$ cat src/rtl/div_iter_if.sv
`default_nettype none
// ============================================================================
// Module   : div_iter_if
// Brief    : start/ready divide handshake between hazard unit and divider.
// Revision : 1.0 - initial release
// ============================================================================
interface div_iter_if #(
  parameter int WIDTH = 32
);
  logic               start_i;
  logic               signed_div_i;
  logic [WIDTH-1:0]   opdata1_i;
  logic [WIDTH-1:0]   opdata2_i;
  logic               annul_i;
  logic [2*WIDTH-1:0] result_o;
  logic               ready_o;

  modport master (
    output start_i, signed_div_i, opdata1_i, opdata2_i, annul_i,
    input  result_o, ready_o
  );

  modport slave (
    input  start_i, signed_div_i, opdata1_i, opdata2_i, annul_i,
    output result_o, ready_o
  );
endinterface
`default_nettype wire

$ cat src/rtl/div_iter.sv
`default_nettype none
// ============================================================================
// Module   : div_iter
// Brief    : radix-2 restoring divider, one quotient bit per cycle, {rem,quo}.
//            Optional zero-operand early-out via `define DIV_EARLY_OUT_EN.
// Revision : 1.0 - initial release
// ============================================================================
module div_iter #(
  parameter int WIDTH = 32
) (
  input wire        clk,
  input wire        rst,
  div_iter_if.slave bus
);

  localparam logic [1:0] c_IDLE = 2'd0;
  localparam logic [1:0] c_CALC = 2'd1;
  localparam logic [1:0] c_DONE = 2'd2;

  localparam logic [5:0] c_LAST_ITER = 6'(WIDTH - 1);

  logic [1:0]         r_state;
  logic [5:0]         r_counter;
  logic [WIDTH-1:0]   r_rem;
  logic [WIDTH-1:0]   r_quo;
  logic [WIDTH-1:0]   r_divisor;
  logic [WIDTH-1:0]   r_dividendRaw;
  logic               r_dividendNeg;
  logic               r_divisorNeg;
  logic [2*WIDTH-1:0] r_result;

  logic               w_dividendNeg;
  logic               w_divisorNeg;
  logic [WIDTH-1:0]   w_dividendAbs;
  logic [WIDTH-1:0]   w_divisorAbs;
  logic               w_nonNeg;
  logic [WIDTH-1:0]   w_diff;
  logic [WIDTH-1:0]   w_remNext;
  logic [WIDTH-1:0]   w_quoNext;
  logic [WIDTH-1:0]   w_remFix;
  logic [WIDTH-1:0]   w_quoFix;
  logic [2*WIDTH-1:0] w_final;

  assign w_dividendNeg = bus.signed_div_i & bus.opdata1_i[WIDTH-1];
  assign w_divisorNeg  = bus.signed_div_i & bus.opdata2_i[WIDTH-1];
  assign w_dividendAbs = w_dividendNeg ? -bus.opdata1_i : bus.opdata1_i;
  assign w_divisorAbs  = w_divisorNeg  ? -bus.opdata2_i : bus.opdata2_i;

  // Trial subtract on the shifted upper WIDTH+1 bits; when it succeeds the
  // difference is below the divisor, so WIDTH bits of it are exact.
  assign w_nonNeg  = {r_rem, r_quo[WIDTH-1]} >= {1'b0, r_divisor};
  assign w_diff    = {r_rem[WIDTH-2:0], r_quo[WIDTH-1]} - r_divisor;
  assign w_remNext = w_nonNeg ? w_diff : {r_rem[WIDTH-2:0], r_quo[WIDTH-1]};
  assign w_quoNext = {r_quo[WIDTH-2:0], w_nonNeg};

  // Sign flags are already masked by signed_div_i at accept time.
  assign w_quoFix = (r_dividendNeg ^ r_divisorNeg) ? -w_quoNext : w_quoNext;
  assign w_remFix = r_dividendNeg ? -w_remNext : w_remNext;
  assign w_final  = (r_divisor == '0) ? {r_dividendRaw, {WIDTH{1'b1}}}
                                      : {w_remFix, w_quoFix};

  always_ff @(posedge clk or posedge rst) begin
    if (rst) begin
      r_state       <= c_IDLE;
      r_counter     <= '0;
      r_rem         <= '0;
      r_quo         <= '0;
      r_divisor     <= '0;
      r_dividendRaw <= '0;
      r_dividendNeg <= 1'b0;
      r_divisorNeg  <= 1'b0;
      r_result      <= '0;
    end else begin
      case (r_state)
        c_IDLE: begin
          if (bus.start_i && !bus.annul_i) begin
            r_counter     <= '0;
            r_rem         <= '0;
            r_quo         <= w_dividendAbs;
            r_divisor     <= w_divisorAbs;
            r_dividendRaw <= bus.opdata1_i;
            r_dividendNeg <= w_dividendNeg;
            r_divisorNeg  <= w_divisorNeg;
`ifdef DIV_EARLY_OUT_EN
            if (bus.opdata2_i == '0) begin
              r_result <= {bus.opdata1_i, {WIDTH{1'b1}}};
              r_state  <= c_DONE;
            end else if (bus.opdata1_i == '0) begin
              r_result <= '0;
              r_state  <= c_DONE;
            end else begin
              r_state  <= c_CALC;
            end
`else
            r_state <= c_CALC;
`endif
          end
        end
        c_CALC: begin
          if (bus.annul_i) begin
            r_state   <= c_IDLE;
            r_counter <= '0;
          end else begin
            r_rem     <= w_remNext;
            r_quo     <= w_quoNext;
            r_counter <= r_counter + 6'd1;
            if (r_counter == c_LAST_ITER) begin
              r_result  <= w_final;
              r_counter <= '0;
              r_state   <= c_DONE;
            end
          end
        end
        c_DONE:  r_state <= c_IDLE;
        default: r_state <= c_IDLE;
      endcase
    end
  end

  assign bus.ready_o  = (r_state == c_DONE);
  assign bus.result_o = r_result;

endmodule
`default_nettype wire

$ cat src/flat_wrapper.sv
// flat-port wrapper written by rule: the top's interface ports become plain ports
module div_iter_flat 
#(
  parameter int WIDTH = 32
)
  (clk, rst, bus_start_i, bus_signed_div_i, bus_opdata1_i, bus_opdata2_i, bus_annul_i, bus_result_o, bus_ready_o);
  div_iter_if #(.WIDTH(WIDTH)) bus_i ();
  input wire clk;
  input wire rst;
  input wire logic [$bits(bus_i.start_i)-1:0] bus_start_i;
  input wire logic [$bits(bus_i.signed_div_i)-1:0] bus_signed_div_i;
  input wire logic [$bits(bus_i.opdata1_i)-1:0] bus_opdata1_i;
  input wire logic [$bits(bus_i.opdata2_i)-1:0] bus_opdata2_i;
  input wire logic [$bits(bus_i.annul_i)-1:0] bus_annul_i;
  output wire logic [$bits(bus_i.result_o)-1:0] bus_result_o;
  output wire logic [$bits(bus_i.ready_o)-1:0] bus_ready_o;
  assign bus_i.start_i = bus_start_i;
  assign bus_i.signed_div_i = bus_signed_div_i;
  assign bus_i.opdata1_i = bus_opdata1_i;
  assign bus_i.opdata2_i = bus_opdata2_i;
  assign bus_i.annul_i = bus_annul_i;
  assign bus_result_o = bus_i.result_o;
  assign bus_ready_o = bus_i.ready_o;
  div_iter #(.WIDTH(WIDTH)) u_core (.clk(clk), .rst(rst), .bus(bus_i));
endmodule
$ cat config.mk
export PLATFORM = asap7
export DESIGN_NAME = div_iter_flat
export DESIGN_NICKNAME = d
export VERILOG_FILES = /design/src/rtl/div_iter_if.sv /design/src/rtl/div_iter.sv /design/src/flat_wrapper.sv
export SDC_FILE = /design/constraint.sdc
export NUM_CORES = 1
export LEC_CHECK = 0
export BUFFER_PORTS_ARGS = -buffer_cell BUFx4_ASAP7_75t_R
export CAP_MARGIN = 20
export CORE_ASPECT_RATIO = 0.8
export CORE_MARGIN = 1
export CORE_UTILIZATION = 35
export CORNER = WC
export CTS_CLUSTER_DIAMETER = 5
export DETAILED_ROUTE_END_ITERATION = 7
export PLACE_DENSITY = 0.5
export RECOVER_POWER = 100
export SLEW_MARGIN = 20
export SYNTH_ARGS = -nofsm -noshare
export SYNTH_HDL_FRONTEND = slang
export SYNTH_SLANG_ARGS = --single-unit
$ cat constraint.sdc
# times in ps, capacitances in fF
create_clock -name clk -period 2010 [get_ports clk]
set_input_delay 402 -clock clk [delete_from_list [all_inputs] [get_ports clk]]
set_output_delay 402 -clock clk [all_outputs]
set_load 1 [all_outputs]
==> impl_metrics.tcl <==
set metrics [dict create \
    dp_hpwl_um 4930 \
    layout.nets 2089 \
    postPlaceCellArea_sq_um 256 \
    grt_pass1_wl_um 9440 \
    initial_utilization 0.353 \
    setup_violations 0 \
    drive_above_1_share 0.386 \
    layout-area-overhead-vs-synth_pct 16.5 \
    num_rows 85 \
    grt_start_max_net_pins 70 \
    drcViolationCount 0 \
    xor_xnor_share_of_the_synthesized_area 0.120 \
    routedWlPerCell_um 2.85 \
    htreeDepth 2 \
    detail_route.first_pass.iterations 3 \
    synth_compound_area_frac 0.274 \
    final_antenna_net_count 0 \
    critPathMaxFanout 6 \
    power.density_cell_area_nw_per_um2 2080 \
    synth_fa_ha_area_frac 0.00763 \
    max_freq_mhz 788 \
    tightest_slew_ps 496 \
    cp-start-kind "input port" \
    maxCapViolCount 0 \
    finalHoldWorstSlack_ps 82.2 \
    synth.yosys.seq_area_share 0.329 \
    cts_inserted_buffers 37 \
    vias 18000 \
    grt_remaining_overflow 0 \
    ys_top_cells_by_area "DFFASRHQNx1_ASAP7_75t_R (33%), XNOR2x2_ASAP7_75t_R (9.9%), OA21x2_ASAP7_75t_R (6.2%)" \
    synth.top_cell.area_share 0.329 \
    final.period_utilization 0.631 \
    clkSinkCount 202 \
    totalNegativeSetupSlack_ps 0 \
    netlist_cell_types 42 \
    post-route-min-period_ps 1269 \
    cts.hold.buffers_added 0 \
    ctsResizeCount 0 \
    fp.dieW_um 30.9 \
    clock_tree.root_cell "BUFx8_ASAP7_75t_R" \
    synthDominantAreaCellType "DFFASRHQNx1_ASAP7_75t_R" \
    buffers_inserted_during_post_cts_setup_optimization 0 \
    asyncSetResetFlopFracSynth 1.00 \
    timing.critical_path.required_ps 2098 \
    max_slew_vio_count 208 \
    die-area_sq_um 774 \
    post_synth_and_or_nand_nor_area_fraction 0.207 \
    violations "max-slew violations" \
    hold_path.class "reg -> reg" \
    fp.dieH_um 25.1 \
    post_synth.cell_area_avg_sq_um 0.135 \
    ir_drop_v 0.000664 \
    crit_type "in -> reg" \
    yosys_register_bits 202 \
    coreArea_sq_um 661 \
    post_drt_via_cell_ratio 7.99 \
    ys_dominant_reg_cell "DFFASRHQNx1_ASAP7_75t_R" \
    routabilityCongestion 0.597 \
    worst_setup_path_end_kind "flip-flop" \
    worst_slew_margin_rel -0.550 \
    port-buffer-count 133 \
    yosysWarningCount 1 \
    globalRouteTotalUtil 0.0971 \
    clkSlewWorstSetupHoldPaths_ps 16 \
    initialDrtViolationCount 371 \
    area_of_the_mapped_netlist_sq_um 233 \
    antenna_cells 0 \
    final_instance_area_sq_um 272 \
    tritoncts "done" \
    grt_pass1_vias 15900 \
    worstPathArrival_ps 1357 \
    outcome "finished with violations" \
    grt_setup_unrepaired "false" \
    p_leak_nw 2950 \
    wl_um 6440 \
    timing.final.hold_violations 0 \
    top_level_ports 134 \
    synth_comb_area_leader "compound AO/OA/AOI/OAI gates" \
    syn-instance-count 1723 \
    clk_path_buf_depth 3 \
    worst_skew_pair.late_latency_ps 133 \
    clock-skew-final_ps 13.6 \
]
-- per-layer routing --
metal,up-vias,global-route usage,routed length (um)
M1,6462,-,-
M2,10400,0.252,2800
M3,969,0.177,2900
M4,162,0.0268,564
M5,2,0.0212,181
M6,0,0,0
M7,-,0,0
-- cells by family (layout without fill, tap and decap cells) --
kind of cell / Yosys count / after routing
AO/OA/AOI/OAI: 549 / 549
XOR/XNOR: 175 / 175
AND/OR/NAND/NOR: 523 / 523
flip-flops: 202 / 202
adder cells (fa/ha/maj): 13 / 13
other: 1 / 202
buffers and inverters: 260 / 381
-- power breakdown --
part | total, mW | internal, mW | switching [mW]
Clock | 0.164 | 0.108 | 0.0560
Combinational | 0.273 | 0.137 | 0.134
Sequential | 0.127 | 0.101 | 0.0254
-- registers in the layout, indices dropped and copies added, names as in the netlist --
name	cells
u_core.r_rem	32
u_core.r_counter	6
u_core.r_state	2
u_core.r_dividendNeg	1
u_core.r_quo	32
u_core.r_divisor	32
u_core.r_dividendRaw	32
u_core.bus.result_o	64
u_core.r_divisorNeg	1
-- per-stage QoR --
| step | util | setup slack (ps) | power (mW) | instances |
|---|---|---|---|---|
| 4_1_cts | 0.411 | 754 | 0.564 | 2252 |
| 6_report | 0.411 | 741 | 0.564 | 2258 |
| 5_1_grt | 0.411 | 733 | 0.584 | 2258 |
| 3_5_place_dp | 0.387 | 618 | 0.398 | 2187 |
| 2_1_floorplan | - | 632 | 0.358 | 1924 |
| 3_3_place_gp | 0.387 | 620 | 0.397 | 2187 |
-- Yosys cell counts, types with 29 or more instances --
| cell | count |
|---|---|
| OR3x1_ASAP7_75t_R | 87 |
| XOR2x2_ASAP7_75t_R | 31 |
| OA21x2_ASAP7_75t_R | 142 |
| NAND2x1_ASAP7_75t_R | 141 |
| INVx1_ASAP7_75t_R | 154 |
| OR2x2_ASAP7_75t_R | 36 |
| AO21x1_ASAP7_75t_R | 123 |
| BUFx2_ASAP7_75t_R | 105 |
| AND2x2_ASAP7_75t_R | 85 |
| XNOR2x2_ASAP7_75t_R | 144 |
| DFFASRHQNx1_ASAP7_75t_R | 202 |
| AND3x1_ASAP7_75t_R | 69 |
| OAI21x1_ASAP7_75t_R | 38 |
| AOI21x1_ASAP7_75t_R | 31 |
| OA211x2_ASAP7_75t_R | 80 |
| AOI22x1_ASAP7_75t_R | 31 |
| AO22x1_ASAP7_75t_R | 29 |
-- layout make-up --
class,instances,area [sq um]
Clock buffer,46,12.6
Clock inverter,19,2.71
Fill cell,3380,389
Inverter,154,6.74
Multi-Input combinational cell,1260,142
Sequential cell,202,76.6
Tap cell,213,6.21
Tie cell,202,8.84
Timing Repair Buffer,162,16.0
-- final timing paths --
check / endpoint / startpoint / slack, ps / cells past startpoint
setup / recovery: u_core.r_quo[31] / bus_opdata1_i[3] / 741 / 14
hold / removal: u_core.bus.result_o[61] / u_core.bus.result_o[61] / 82 / 1
setup reg to reg: u_core.bus.result_o[58] / u_core.r_divisor[27] / 854 / 15
hold reg to reg: u_core.bus.result_o[61] / u_core.bus.result_o[61] / 82 / 1
max in group asynchronous: u_core.bus.result_o[45] / rst / 1161 / 5
min in group asynchronous: u_core.bus.result_o[29] / rst / 377 / 2
-- critical path: stages --
cell,delay (ps)
BUFx4_ASAP7_75t_R,38
OR5x2_ASAP7_75t_R,97
OR3x1_ASAP7_75t_R,65
OR5x2_ASAP7_75t_R,106
OR4x2_ASAP7_75t_R,91
OR4x2_ASAP7_75t_R,87
OR3x1_ASAP7_75t_R,65
OR5x2_ASAP7_75t_R,100
OR3x1_ASAP7_75t_R,61
OR4x2_ASAP7_75t_R,77
OA21x2_ASAP7_75t_R,40
OR3x1_ASAP7_75t_R,44
OA211x2_ASAP7_75t_R,59
AOI21x1_ASAP7_75t_R,20
-- cells in the final DEF, fill, tap and decap left out, types with 5 or more instances in the layout --
| cell | count |
|---|---|
| OA31x2_ASAP7_75t_R | 10 |
| AOI22x1_ASAP7_75t_R | 31 |
| AO32x1_ASAP7_75t_R | 8 |
| OA211x2_ASAP7_75t_R | 80 |
| BUFx2_ASAP7_75t_R | 27 |
| OAI22x1_ASAP7_75t_R | 16 |
| AO221x1_ASAP7_75t_R | 14 |
| TIEHIx1_ASAP7_75t_R | 202 |
| AND2x2_ASAP7_75t_R | 85 |
| OR3x1_ASAP7_75t_R | 87 |
| OA21x2_ASAP7_75t_R | 142 |
| OR5x1_ASAP7_75t_R | 8 |
| BUFx8_ASAP7_75t_R | 9 |
| DFFASRHQNx1_ASAP7_75t_R | 202 |
| AND3x1_ASAP7_75t_R | 69 |
| NAND3x1_ASAP7_75t_R | 8 |
| OAI21x1_ASAP7_75t_R | 38 |
| AND4x1_ASAP7_75t_R | 24 |
| BUFx16f_ASAP7_75t_R | 32 |
| BUFx10_ASAP7_75t_R | 5 |
| MAJx2_ASAP7_75t_R | 12 |
| AO22x1_ASAP7_75t_R | 29 |
| BUFx4_ASAP7_75t_R | 133 |
| OR4x1_ASAP7_75t_R | 16 |
| INVx1_ASAP7_75t_R | 154 |
| NOR3x1_ASAP7_75t_R | 6 |
| AND5x1_ASAP7_75t_R | 16 |
| XOR2x2_ASAP7_75t_R | 31 |
| AO21x1_ASAP7_75t_R | 123 |
| AO31x2_ASAP7_75t_R | 10 |
| OR2x2_ASAP7_75t_R | 36 |
| AOI21x1_ASAP7_75t_R | 31 |
| XNOR2x2_ASAP7_75t_R | 144 |
| NAND2x1_ASAP7_75t_R | 141 |
| NOR2x1_ASAP7_75t_R | 19 |
| AOI211x1_ASAP7_75t_R | 10 |
No activity file was read; power rests on OpenSTA's default activity.
